File: config.mk
export PLATFORM = ihp-sg13g2
export DESIGN_NAME = uart_tx
export DESIGN_NICKNAME = d
export VERILOG_FILES = /design/src/rtl/uart_tx.sv
export SDC_FILE = /design/constraint.sdc
export NUM_CORES = 1
export LEC_CHECK = 0
export BUFFER_PORTS_ARGS = -buffer_cell sg13g2_buf_2
export CELL_PAD_IN_SITES_DETAIL_PLACEMENT = 1
export CELL_PAD_IN_SITES_GLOBAL_PLACEMENT = 2
export CORE_ASPECT_RATIO = 1.25
export CORE_UTILIZATION = 36
export CTS_BUF_LIST = sg13g2_buf_8
export DETAILED_ROUTE_END_ITERATION = 16
export HOLD_SLACK_MARGIN = 0.03
export PLACE_DENSITY = 0.76
export SETUP_SLACK_MARGIN = 0.1
export SLEW_MARGIN = 20
export SYNTH_ARGS = -nofsm -noshare
export SYNTH_HDL_FRONTEND = slang
export SYNTH_SLANG_ARGS = --single-unit
File: constraint.sdc
create_clock -name clk -period 1.2 [get_ports clk]
set_input_delay 0.12 -clock clk [delete_from_list [all_inputs] [get_ports clk]]
set_output_delay 0.12 -clock clk [all_outputs]
set_load 0.01 [all_outputs]
File: src/rtl/uart_tx.sv
// UART transmitter: start bit, BIT_WIDTH data bits LSB first, optional even parity, stop bit.
// Define UART_TX_PARITY_EN to insert an even-parity bit before the stop bit.
module uart_tx #(
    parameter int CLOCK_BAUD_RATIO = 400,
    parameter int BIT_WIDTH        = 8
) (
    input  logic                 clk,
    input  logic                 rst,
    input  logic [BIT_WIDTH-1:0] data_in,
    input  logic                 valid,
    output logic                 ready,
    output logic                 tx,
    output logic                 busy
);

    localparam int CW = (CLOCK_BAUD_RATIO > 2) ? $clog2(CLOCK_BAUD_RATIO) : 1;
    localparam int IW = $clog2(BIT_WIDTH + 1);

    localparam logic [2:0] S_IDLE   = 3'd0;
    localparam logic [2:0] S_START  = 3'd1;
    localparam logic [2:0] S_DATA   = 3'd2;
    localparam logic [2:0] S_PARITY = 3'd3;
    localparam logic [2:0] S_STOP   = 3'd4;

    localparam logic [CW-1:0] CNT_MAX  = CW'(CLOCK_BAUD_RATIO - 1);
    localparam logic [IW-1:0] IDX_LAST = IW'(BIT_WIDTH - 1);

    logic [2:0]           state_q, state_d;
    logic [CW-1:0]        cnt_q, cnt_d;
    logic [IW-1:0]        idx_q, idx_d;
    logic [BIT_WIDTH-1:0] shift_q, shift_d;
    logic                 tx_q, tx_d;
    logic                 bit_end;
`ifdef UART_TX_PARITY_EN
    logic                 parity_q, parity_d;
`endif

    assign bit_end = (cnt_q == CNT_MAX);
    assign ready   = (state_q == S_IDLE) && !rst;
    assign busy    = (state_q != S_IDLE);
    assign tx      = tx_q;

    always_comb begin
        state_d = state_q;
        cnt_d   = cnt_q;
        idx_d   = idx_q;
        shift_d = shift_q;
        tx_d    = tx_q;
`ifdef UART_TX_PARITY_EN
        parity_d = parity_q;
`endif
        if (state_q != S_IDLE) begin
            cnt_d = bit_end ? '0 : cnt_q + 1'b1;
        end
        case (state_q)
            S_IDLE: begin
                if (valid) begin
                    state_d = S_START;
                    cnt_d   = '0;
                    idx_d   = '0;
                    shift_d = data_in;
                    tx_d    = 1'b0;
`ifdef UART_TX_PARITY_EN
                    parity_d = ^data_in;
`endif
                end
            end
            S_START: begin
                if (bit_end) begin
                    state_d = S_DATA;
                    tx_d    = shift_q[0];
                end
            end
            S_DATA: begin
                if (bit_end) begin
                    if (idx_q == IDX_LAST) begin
                        idx_d = '0;
`ifdef UART_TX_PARITY_EN
                        state_d = S_PARITY;
                        tx_d    = parity_q;
`else
                        state_d = S_STOP;
                        tx_d    = 1'b1;
`endif
                    end else begin
                        idx_d   = idx_q + 1'b1;
                        shift_d = shift_q >> 1;
                        tx_d    = shift_d[0];
                    end
                end
            end
`ifdef UART_TX_PARITY_EN
            S_PARITY: begin
                if (bit_end) begin
                    state_d = S_STOP;
                    tx_d    = 1'b1;
                end
            end
`endif
            S_STOP: begin
                if (bit_end) begin
                    state_d = S_IDLE;
                    tx_d    = 1'b1;
                end
            end
            default: begin
                state_d = S_IDLE;
                cnt_d   = '0;
                idx_d   = '0;
                tx_d    = 1'b1;
            end
        endcase
    end

    // Reset aborts any frame in flight; the line returns to idle immediately.
    always_ff @(posedge clk) begin
        if (rst) begin
            state_q <= S_IDLE;
            cnt_q   <= '0;
            idx_q   <= '0;
            shift_q <= '0;
            tx_q    <= 1'b1;
`ifdef UART_TX_PARITY_EN
            parity_q <= 1'b0;
`endif
        end else begin
            state_q <= state_d;
            cnt_q   <= cnt_d;
            idx_q   <= idx_d;
            shift_q <= shift_d;
            tx_q    <= tx_d;
`ifdef UART_TX_PARITY_EN
            parity_q <= parity_d;
`endif
        end
    end

endmodule

Word level (Yosys, flattened, before mapping)
Index checks and enable logic that the tools add are counted.
{ "classes": {"add_sub_neg": 2, "n_eq_ne": 11, "mux": 24, "n_bitwise": 1, "n_reduce_logical": 11} }
{ "op_table": {"columns": ["op", "count"], "rows": [
  ["2-to-1 mux 9 bit", 3],
  ["2-to-1 mux 8 bit", 3],
  ["one-hot mux 9 bit (2 select lines)", 1],
  ["one-hot mux 8 bit (2 select lines)", 1],
  ["2-to-1 mux 3 bit", 5],
  ["2-to-1 mux 4 bit", 3],
  ["!= test 2 bit, second input constant", 6],
  ["one-hot mux 3 bit (4 select lines)", 1],
  ["one-hot mux 4 bit (3 select lines)", 1],
  ["adder 9 x 1 -> 9 bit, second input constant", 1],
  ["== test 9 bit, second input constant", 1],
  ["AND reduction 4 bit", 2],
  ["2-to-1 mux 1 bit", 5],
  ["AND reduction 5 bit", 1],
  ["adder 4 x 1 -> 4 bit, second input constant", 1],
  ["== test 4 x 3 -> 1 bit, second input constant", 1],
  ["one-hot mux 1 bit (4 select lines)", 1],
  ["== test 3 x 1 -> 1 bit, second input constant", 1],
  ["== test 3 x 2 -> 1 bit, second input constant", 1],
  ["== test 3 bit, second input constant", 1],
  ["logical NOT 3 bit", 1],
  ["AND reduction 3 bit", 1],
  ["nonzero test 3 bit", 1],
  ["OR reduction 3 bit", 1],
  ["5 further kinds", 5]
]} }
{ "word_totals": {"ff_bits": 25, "input_bits": 11, "out_inout_bits": 3} }

Depth between registers and ports, before layout
Gate-level depths: netlist of run 1.
{ "logic_depth": {"ltp_word": 5, "ltp_mapped": 7} }

Worst setup path before layout of run 1
No wires, ideal clock.
{ "synth_path": {"path_kind": "reg-to-reg", "from": "reg cnt_q[0]", "to": "reg shift_q[0]", "setup_ns": 0.123, "arrival_time_ns": 1.082, "required_ns": 1.077, "slack_ns": -0.005, "stages_incl_launch_ff": 8, "n_path_buf": 2, "period_less_slack_ns": 1.205, "path_cell_list": "dfrbpq_1 > and4_2 > and4_1 > buf_2 > nand3b_1 > buf_1 > a221oi_1 > nor2_1"} }
{ "synth_between": {"elab_chain_cells": 3} }
{ "synth_lines": {"columns": ["element", "line", "source"], "rows": [
  ["start, declared", "29", "logic [CW-1:0] cnt_q, cnt_d;"],
  ["start signal, assigned", "128", "cnt_q <= cnt_d;"],
  ["== test 9 bit", "38", "assign bit_end = (cnt_q == CNT_MAX);"],
  ["!= test 2 bit (no source line)", null, null],
  ["AND reduction 4 bit (no source line)", null, null],
  ["end signal, assigned", "130", "shift_q <= shift_d;"],
  ["end, declared", "31", "logic [BIT_WIDTH-1:0] shift_q, shift_d;"]
]} }
No other way between the ends.
A chain may end at the register's enable or synchronous reset.

Worst setup path in the final report of run 1
{ "layout_path": {"from": "reg cnt_q[0]", "to": "reg state_q[0]"} }
{ "layout_between": {"elab_chain_cells": 3, "elab_cells_between_ends": 5, "classes_between": "4 x eq/ne; 1 x reduce/logical"} }
{ "layout_lines": {"columns": ["element", "line", "source"], "rows": [
  ["== test 9 bit *", "38", null],
  ["!= test 2 bit (no source line)", null, null],
  ["AND reduction 5 bit (no source line) *", null, null],
  ["end signal, assigned", "127", "state_q <= state_d;"],
  ["end, declared", "28", "logic [2:0] state_q, state_d;"]
]} }
Every way passes the cells marked *; elsewhere a longest branch is shown, timed or not.

==> key figures, run 1 <==
Status
  – Status: finished clean

Critical path
  – Crit. End Element: register
  – CP bufs+invs: 3
  – CP required: 1.22 ns
  – Top delay family on crit path: simple AND/OR/NAND/NOR gates
  – Cell mode on critical path: and4_2
  – Crit path DAT: 1.13 ns
  – CP Launch Type: register
  – Crit-path slowest cell: and4_2
  – Setup CP Type: reg2reg
  – Critical path, cell by cell: and4_2 > and4_2 > buf_2 > buf_8 > buf_1 > nand2_1 > o21ai_1 > nor4_2
  – CP peak stage delay: 0.21 ns
  – Crit path max fanout: 8

Clock network
  – CTS tree: done
  – Root buf cell: buf_8
  – CTS Buffer Depth: 2
  – Sink Count: 25
  – Hold_buf cts: 0
  – Worst-skew pair later-pin latency: 0.14 ns
  – CTS H-tree depth: 2
  – Clock Pin Slew Worst Setup and Hold Paths: 0.03 ns
  – CTS buffer count: 5

Die
  – Die height: 131 um
  – Die area: approximately 0.015 mm2
  – Starting Density: 36.8%
  – Core Region: ~0.0072 mm2
  – I/O pins: 14
  – Tap Count: 0
  – Die width: about 110 um
  – Row count: 25

Timing
  – Achievable Freq: 901 MHz
  – Final Hold Fails: 0
  – Max-fanout violation count: 0
  – RSZ-0062 raised after global routing: true
  – Sum of negative setup slack: 0 ns
  – Worst slew pin tran: a little under 0.2 ns
  – Rel. slew slack: between 90% and 100%
  – Setup Viol. Count Final: 0
  – Clk_skew: 0.00238 ns
  – Crit path time final: 1.11 ns
  – Final Cycle Share: 92.5%
  – Final worst setup slack: 0.0898 ns
  – Pins Over Slew Limit: 0
  – Worst Hold Margin: 0.149 ns

Placement
  – Dpl ws: 0.00775 ns
  – Hpwl dp: 4.17 mm
  – Post-DP Area: just over 0.003 mm2
  – Global placement routability congestion: 0.461
  – Port buffer count: 13

Final layout
  – Nets: about 260
  – ANT cells: 0
  – Fill cells: 525
  – Layout area overhead: 28.7%
  – Most frequent cells in the layout: 25 x tiehi, 24 x nor2_1, 22 x buf_2, 22 x buf_1
  – Post-route cell area: 0.00341 mm2
  – Most common cell after layout, fill and taps aside: tiehi
  – Share of cells above drive strength 1: 22.3%

Logic synthesis
  – Cells after synthesis: 177
  – #FFs+latches synth: 25
  – Yosys top cell area share: 46.2%
  – Post-synthesis sequential area ratio: between 40% and 50%
  – Post-synth cell types: 28
  – Syn_area_per_cell: 15.0 um2
  – Post-Syn Area: 0.00265 mm2
  – Synth top area cells: dfrbpq_1 46%, nor2_1 7.4%, o21ai_1 6.5%
  – YS warnings: 1
  – Post-synth top area cell: dfrbpq_1

Power
  – Lkg Pwr: 228 nW
  – Worst IR Drop VDD: ~3300 uV
  – P per Cell Area: 538 mW/mm2
  – Total chip power: 0.00184 W

GRT
  – First-pass GRT wire length: 9.14 mm
  – Vias in the first global route: 1505
  – Global route total overflow: 0
  – GRT Util Overall: about 5.4%
  – Metal4 Use GR: 0%
  – Grt Metal2 use: 15.3%
  – GRT Max-Usage Layer: Metal2
  – Pin count of the biggest net entering global routing: 9
  – Initial antenna violation count: 0
  – GR Layer Usage Metal3: 7.38%

Min path
  – Worst hold path class: in2reg

Routing
  – Routed WL: about 5.6 mm
  – Post-DRT Antenna Nets: 0
  – TritonRoute pass-1 iters: 4
  – Initial DRC Count: between 90 and 100
  – Drt drc: 0
  – Routed vias: between 1000 and 1500
  – Via density: 5.72
  – Avg WL per Cell: ~23 um

Job
  – Max-cap viol count: 0
## worst reg2reg max path: cells and delay by family (launching register included)
kind / cells / stage delay, ns
buffers and inverters: 3 / 0.24
and+or+nand+nor: 4 / 0.50
AOI/OAI and AO/OA: 1 / 0.06
DFF: 1 / 0.19
## final timing paths
| path | startpoint | cells after the start | to | slack [ns] |
|---|---|---|---|---|
| worst max register to register | cnt_q[0] | 8 | state_q[0] | 0.09 |
| worst min register to register | idx_q[3] | 1 | idx_q[3] | 0.30 |
| worst max-delay path | cnt_q[0] | 8 | state_q[0] | 0.09 |
| worst min-delay path | data_in[7] | 3 | shift_q[7] | 0.15 |
## sequential cells by signal, indices dropped and copies added, names as in the netlist
name     cells
cnt_q        9
shift_q      8
state_q      3
tx           1
idx_q        4
## metal layers
layer,vias up,wire (um)
Metal5,-,0
Metal4,0,73
Metal3,14,2050
Metal2,636,3520
Metal1,763,-
## through the flow
stage,instances,util [%]
finish,247,47.3
detailed placement,226,42.2
floorplan,201,-
CTS,237,44.9
global placement,226,42.2
global route,247,47.3
## synthesized netlist by cell type
cell type,number
a21o_1,1
a21oi_1,16
a221oi_1,7
a22oi_1,4
and2_1,11
and3_1,1
and4_1,4
and4_2,1
buf_1,9
buf_2,1
dfrbpq_1,25
inv_1,4
mux2_1,1
nand2_1,8
nand2b_1,11
nand3_1,3
nand3b_1,1
nand4_1,5
nor2_1,27
nor2b_1,4
nor3_1,4
nor3_2,2
nor4_1,1
o21ai_1,19
or2_1,1
or3_1,1
tiehi,1
xor2_1,4
## cell families (layout without fill, tap and decap cells)
kind of cell,Yosys count,in the layout,synth area share (%)
flops,25,25,46.2
xor+xnor,4,4,2.19
compound gates,47,47,17.9
mux,1,1,0.684
simple gates,85,85,29.1
other cells,1,25,0.274
buf+inv,14,60,3.63
## layout make-up
cell class | count | area [um2] | area share (%)
clock buffer | 5 | 118 | 3.45
clock inverter | 3 | 16.3 | 0.478
inverter | 4 | 23.6 | 0.691
multi-input combinational | 137 | 1400 | 40.9
sequential | 25 | 1240 | 36.2
tie | 25 | 181 | 5.31
timing repair buffer | 48 | 445 | 13.0
## where the power goes
group          switching (W)  total, W  internal, W
Clock               0.000214  0.000529     0.000315
Sequential         0.0000111   0.00117      0.00116
Combinational      0.0000783  0.000135    0.0000571
## repair_timing
item                                   4_1_cts  5_1_grt
pin swaps                                    6       19
endpoints found under the hold margin        0        0
setup buffers                                3       10
resized for setup                            8       24
setup endpoints to repair                   17       23
No activity file was read; power rests on OpenSTA's default activity.
==> run 2: changes to the inputs <==
--- a/config.mk
+++ b/config.mk
@@ -14,6 +14,7 @@
 export DETAILED_ROUTE_END_ITERATION = 16
 export HOLD_SLACK_MARGIN = 0.03
 export PLACE_DENSITY = 0.76
+export RECOVER_POWER = 50
 export SETUP_SLACK_MARGIN = 0.1
 export SLEW_MARGIN = 20
 export SYNTH_ARGS = -nofsm -noshare
==> key figures, run 2 (synthesis results as in run 1) <==
Status
  – Status: finished clean

Clock network
  – Root buf cell: buf_8
  – Worst-skew pair later-pin latency: 0.14 ns (about the same)
  – CTS H-tree depth: 2 (unchanged)
  – CTS tree: done
  – CTS buffer count: 5 (unchanged)
  – Sink Count: 25 (unchanged)
  – Hold_buf cts: 0 (unchanged)
  – CTS Buffer Depth: 2 (unchanged)
  – Clock Pin Slew Worst Setup and Hold Paths: 0.03 ns (about the same)

Job
  – Max-cap viol count: 0 (unchanged)

Power
  – P per Cell Area: 539 mW/mm2 (+0.17%)
  – Worst IR Drop VDD: 3140 uV (-5.7%)
  – Lkg Pwr: 227 nW (-0.13%)

Die
  – Core Region: 0.00721 mm2 (unchanged)
  – Starting Density: 36.8% (unchanged)
  – Die area: 0.0146 mm2 (unchanged)
  – Die height: 131 um (unchanged)
  – Tap Count: 0 (unchanged)
  – Die width: 112 um (unchanged)
  – Row count: 25 (unchanged)
  – I/O pins: 14 (unchanged)

GRT
  – Global route total overflow: 0 (unchanged)
  – GRT Util Overall: 5.43% (unchanged)
  – Initial antenna violation count: 0 (unchanged)
  – Pin count of the biggest net entering global routing: 9 (unchanged)
  – Vias in the first global route: 1505 (unchanged)
  – First-pass GRT wire length: 9.14 mm (unchanged)

Routing
  – Drt drc: 0 (unchanged)
  – Routed WL: 5.65 mm (about the same)
  – Avg WL per Cell: 22.9 um (about the same)
  – Routed vias: 1408 (-0.35%)
  – Via density: 5.70 (-0.35%)
  – Post-DRT Antenna Nets: 0 (unchanged)
  – Initial DRC Count: 94 (-2.1%)
  – TritonRoute pass-1 iters: 4 (unchanged)

Placement
  – Global placement routability congestion: 0.461 (unchanged)
  – Hpwl dp: 4.17 mm (unchanged)
  – Placed cell count: 226 (unchanged)
  – Port buffer count: 13 (unchanged)
  – Dpl ws: 0.00775 ns (unchanged)

Timing
  – Final Cycle Share: 92.7% (+0.15 points)
  – Final Hold Fails: 0 (unchanged)
  – Worst slew pin tran: 0.195 ns (-0.000187 ns)
  – Crit path time final: 1.11 ns (+0.00180 ns)
  – Clk_skew: 0.00240 ns (+0.0000201 ns)
  – Achievable Freq: 899 MHz (-0.16%)
  – RSZ-0062 raised after global routing: true
  – Rel. slew slack: 92.2% (about the same)
  – Final worst setup slack: 0.0880 ns (-0.00180 ns)
  – Max-fanout violation count: 0 (unchanged)
  – Sum of negative setup slack: 0 ns (unchanged)
  – Pins Over Slew Limit: 0 (unchanged)
  – Setup Viol. Count Final: 0 (unchanged)

Final layout
  – Most frequent cells in the layout: 25 x nor2_1, 25 x tiehi, 24 x buf_1, 20 x buf_2
  – Nets: 257 (unchanged)
  – Final cell count without fillers: 247 (unchanged)
  – Largest regs: cnt_q: 9 flops, shift_q: 8 flops, idx_q: 4 flops
  – ANT cells: 0 (unchanged)
  – Largest Register: cnt_q
  – Fill cells: 528 (+0.57%)
  – Share of cells above drive strength 1: 20.6% (-1.6 points)
  – Layout area overhead: 28.4%
  – Max reg flops: 9 (unchanged)

Critical path
  – Setup CP Type: reg2reg
  – Critical path, cell by cell: and4_2 > and4_2 > buf_2 > buf_8 > buf_1 > nand2_1 > o21ai_1 > nor4_2
  – Top delay family on crit path: simple AND/OR/NAND/NOR gates
  – Cell mode on critical path: and4_2
  – CP bufs+invs: 3 (unchanged)
  – Crit path DAT: 1.13 ns (about the same)
  – Crit path max fanout: 8 (unchanged)
  – CP peak stage delay: 0.21 ns (about the same)
  – CP required: 1.22 ns (about the same)
  – Crit. End Element: register
  – Crit-path slowest cell: and4_2
  – CP Launch Type: register

Min path
  – Worst hold path class: in2reg
==> run 2: changes by cell type in the layout (fill, tap and decap cells not counted) <==
| cell | before | now |
|---|---|---|
| inv_1 | 6 | 7 |
| nor2_2 | 3 | 2 |
| buf_2 | 22 | 20 |
| buf_1 | 22 | 24 |
| inv_2 | 1 | 0 |
| nor2_1 | 24 | 25 |
==> run 2: final cells by class <==
class                           instances  area [um2]  share of cell area, %
Tie cell                               25         181                   5.33
Sequential cell                        25        1240                   36.3
Timing Repair Buffer                   48         441                   12.9
Inverter                                4        21.8                  0.639
Multi-Input combinational cell        137        1390                   40.9
Clock buffer                            5         118                   3.46
Clock inverter                          3        16.3                  0.479
==> run 2: timing repair <==
item                       CTS  global route
gates resized for setup      8            24
hold endpoints to repair     0             0
setup endpoints to repair   17            23
pin swaps                    6            19
setup buffers                3            10
==> run 2: power breakdown <==
group	switching [W]	internal (W)	total (W)
sequential	0.0000111	0.00116	0.00117
clock	0.000214	0.000315	0.000529
combinational	0.0000780	0.0000558	0.000134
total	0.000303	0.00153	0.00183
==> run 2: stage by stage <==
stage	util [%]	hold WS [ns]	total power [W]	area [um2]
after floorplan	-	0.173	0.00126	2850
after global placement	42.2	0.273	0.00130	3040
after detailed placement	42.2	0.279	0.00131	3040
after CTS	44.9	0.146	0.00184	3240
after global routing	47.2	0.144	0.00191	3410
final	47.2	0.149	0.00183	3410
==> run 2: worst min-delay path, delay by kind of cell <==
family        cells  cell delay [ns]
simple gates      2             0.08
buf+inv           1             0.06
==> run 2: path summary, 6_finish.rpt <==
path	start	to	slack, ns	cells past startpoint
min reg2reg	idx_q[3]	idx_q[3]	0.30	1
max reg2reg	cnt_q[0]	state_q[0]	0.09	8
min	data_in[7]	shift_q[7]	0.15	3
max	cnt_q[0]	state_q[0]	0.09	8
==> run 2: layer usage <==
| metal | up-vias | track usage, % | wire [um] | share of wire, % |
|---|---|---|---|---|
| Metal2 | 631 | 15.3 | 3520 | 62 |
| Metal3 | 14 | 7.38 | 2060 | 36 |
| Metal4 | 0 | 0 | 73 | 1.3 |
| Metal5 | - | 0 | 0 | 0 |
| Metal1 | 763 | - | - | - |
==> run 3: changes to the inputs <==
--- a/config.mk
+++ b/config.mk
@@ -15,7 +15,6 @@
 export HOLD_SLACK_MARGIN = 0.03
 export PLACE_DENSITY = 0.76
 export RECOVER_POWER = 50
-export SETUP_SLACK_MARGIN = 0.1
 export SLEW_MARGIN = 20
 export SYNTH_ARGS = -nofsm -noshare
 export SYNTH_HDL_FRONTEND = slang
==> key figures, run 3 (synthesis results as in run 1) <==
Routing
  – Drt drc: 0 (unchanged)
  – Via density: 5.87 (+2.9%)
  – Post-DRT Antenna Nets: 0 (unchanged)
  – Avg WL per Cell: 23.5 um (+2.6%)
  – TritonRoute pass-1 iters: 4 (unchanged)
  – Initial DRC Count: 97 (+3.2%)
  – Routed vias: 1443 (+2.5%)
  – Routed WL: 5.77 mm (+2.2%)

Timing
  – Worst slew pin tran: 0.173 ns (-0.0218 ns)
  – Clk_skew: 0.000818 ns (-0.00158 ns)
  – Crit path time final: 1.18 ns (+0.0640 ns)
  – Max-fanout violation count: 0 (unchanged)
  – Rel. slew slack: 93.1% (+0.87 points)
  – Setup Viol. Count Final: 0 (unchanged)
  – Worst Hold Margin: 0.172 ns (+0.0230 ns)
  – Final Cycle Share: 98.0% (+5.3 points)
  – Pins Over Slew Limit: 0 (unchanged)
  – Final Hold Fails: 0 (unchanged)
  – Achievable Freq: 850 MHz (-5.4%)

Die
  – Starting Density: 36.8% (unchanged)
  – I/O pins: 14 (unchanged)
  – Die area: 0.0146 mm2 (unchanged)
  – Row count: 25 (unchanged)
  – Tap Count: 0 (unchanged)
  – Die width: 112 um (unchanged)
  – Die height: 131 um (unchanged)
  – Core Region: 0.00721 mm2 (unchanged)

Critical path
  – R2R Setup Slk: 0.02 ns (-0.06 ns)
  – Crit path DAT: 1.20 ns (+0.07 ns)
  – R2r endpoint: shift_q[0]
  – Setup CP Type: reg2reg
  – Crit. End Element: register
  – Critical path, cell by cell: and4_2 > and4_1 > nand3b_1 > buf_8 > a221oi_1 > nor2_1
  – CP required: 1.22 ns (about the same)
  – R2r worst-path depth: 6 (-2)
  – FF-to-FF Start: cnt_q[2]
  – Crit-path slowest cell: and4_2
  – Crit path max fanout: 8 (unchanged)
  – CP Launch Type: register
  – CP peak stage delay: 0.22 ns (about the same)

GRT
  – GRT Util Overall: 5.57% (+0.14 points)
  – Vias in the first global route: 1467 (-2.5%)
  – Pin count of the biggest net entering global routing: 9 (unchanged)
  – Global route total overflow: 0 (unchanged)
  – Initial antenna violation count: 0 (unchanged)
  – First-pass GRT wire length: 9.09 mm (-0.55%)

Clock network
  – Root buf cell: buf_8
  – CTS tree: done
  – CTS H-tree depth: 2 (unchanged)
  – Worst-skew pair later-pin latency: 0.14 ns (about the same)
  – CTS Buffer Depth: 2 (unchanged)
  – Sink Count: 25 (unchanged)
  – Clock Pin Slew Worst Setup and Hold Paths: 0.03 ns (about the same)
  – CTS buffer count: 5 (unchanged)

Min path
  – Worst hold path class: in2reg
  – WHS Path Cells: 3 (unchanged)
  – Hold path endpoint: shift_q[7]
  – Min-Delay Startpoint: data_in[7]

Final layout
  – Share of cells above drive strength 1: 15.0% (-5.6 points)
  – Most frequent cells in the layout: 27 x nor2_1, 25 x tiehi, 24 x dfrbpq_1, 24 x buf_1, 21 x buf_2
  – Layout area overhead: 25.2%
  – Largest regs: cnt_q: 9 flops, shift_q: 8 flops, idx_q: 4 flops
  – Post-route cell area: 0.00332 mm2 (-2.5%)
  – Final Util: 46.1% (-1.2 points)
  – Largest Register: cnt_q
  – Nets: 256 (-0.39%)
  – Most common cell after layout, fill and taps aside: nor2_1
  – ANT cells: 0 (unchanged)
  – Max reg flops: 9 (unchanged)

Power
  – P per Cell Area: 552 mW/mm2 (+2.4%)
  – Switching Share: 16.4% (-0.12 points)
  – Combinational power share: 7.5% (+0.2 points)
  – Part of the power in registers: 63.8% (about the same)
  – Switch Pwr: 0.000300 W (-0.84%)
  – Clock group share of total power: 28.7% (about the same)
  – Lkg Pwr: 230 nW (+1.1%)
  – Internal cell power: 0.00153 W (about the same)
  – Worst IR Drop VDD: 2260 uV (-28%)
  – Total chip power: 0.00183 W (-0.14%)

Placement
  – Post-DP Area: 0.00306 mm2 (+0.48%)
  – Global placement routability congestion: 0.465 (+0.89%)
  – Hpwl dp: 4.46 mm (+6.9%)
  – Port buffer count: 13 (unchanged)

Job
  – Max-cap viol count: 0 (unchanged)

Status
  – Status: finished clean
==> run 3: cell types whose count changed in the layout (fill, tap and decap cells not counted), sizes merged <==
cell  change
buf       -1
==> run 3: how the worst max path moves through the flow <==
stage | depth (start not counted) | start | to | slack (ns)
after detailed placement | 6 | state_q[2] | cnt_q[6] | -0.03
after floorplan | 7 | cnt_q[0] | shift_q[0] | 0.02
after CTS | 6 | cnt_q[3] | shift_q[5] | 0.002
after global routing | 6 | cnt_q[2] | shift_q[5] | -0.03
after global placement | 6 | cnt_q[3] | shift_q[2] | 0.02
final | 6 | cnt_q[2] | shift_q[0] | 0.02
==> run 3: area by class of cell <==
| class | count | area [um2] |
|---|---|---|
| clock buffers | 5 | 118 |
| clock inverters | 3 | 16.3 |
| fillers | 544 | 3890 |
| inverters | 4 | 21.8 |
| multi-input cells | 137 | 1350 |
| flip-flops and latches | 25 | 1230 |
| tie cells | 25 | 181 |
| repair buffers | 47 | 412 |
==> run 3: power groups by stage <==
stage                     sequential [W]  clock [W]  combinational, W
after floorplan                  0.00118          0         0.0000781
after global placement           0.00118          0          0.000124
after detailed placement         0.00118          0          0.000129
after CTS                        0.00117   0.000540          0.000135
after global routing             0.00117   0.000583          0.000154
final                            0.00117   0.000525          0.000138
==> run 3: layer usage <==
metal	track usage (%)	routed length [um]
Metal5	0	0
Metal3	7.08	2020
Metal2	16.3	3690
Metal4	0	62
==> run 3: worst max-delay path, delay by kind of cell, from the launching register on <==
family          cells  cell delay, ns
flops               1            0.19
compound gates      1            0.14
simple gates        4            0.62
buf+inv             1            0.12
==> run 3: metrics by stage <==
stage                     instances  setup TNS (ns)  worst slack (ns)
after floorplan                 201               0            0.0182
after global placement          227               0            0.0154
after detailed placement        227          -0.123           -0.0269
after CTS                       238               0           0.00240
after global routing            246          -0.169           -0.0320
final                           246               0            0.0240
==> run 3: timing repair <==
item / CTS / global route
hold buffers: 0 / 0
endpoints found under the setup margin: 12 / 16
hold endpoints to repair: 0 / 0
pin swaps: 3 / 5
resized for setup: 3 / 6
setup buffers: 3 / 8
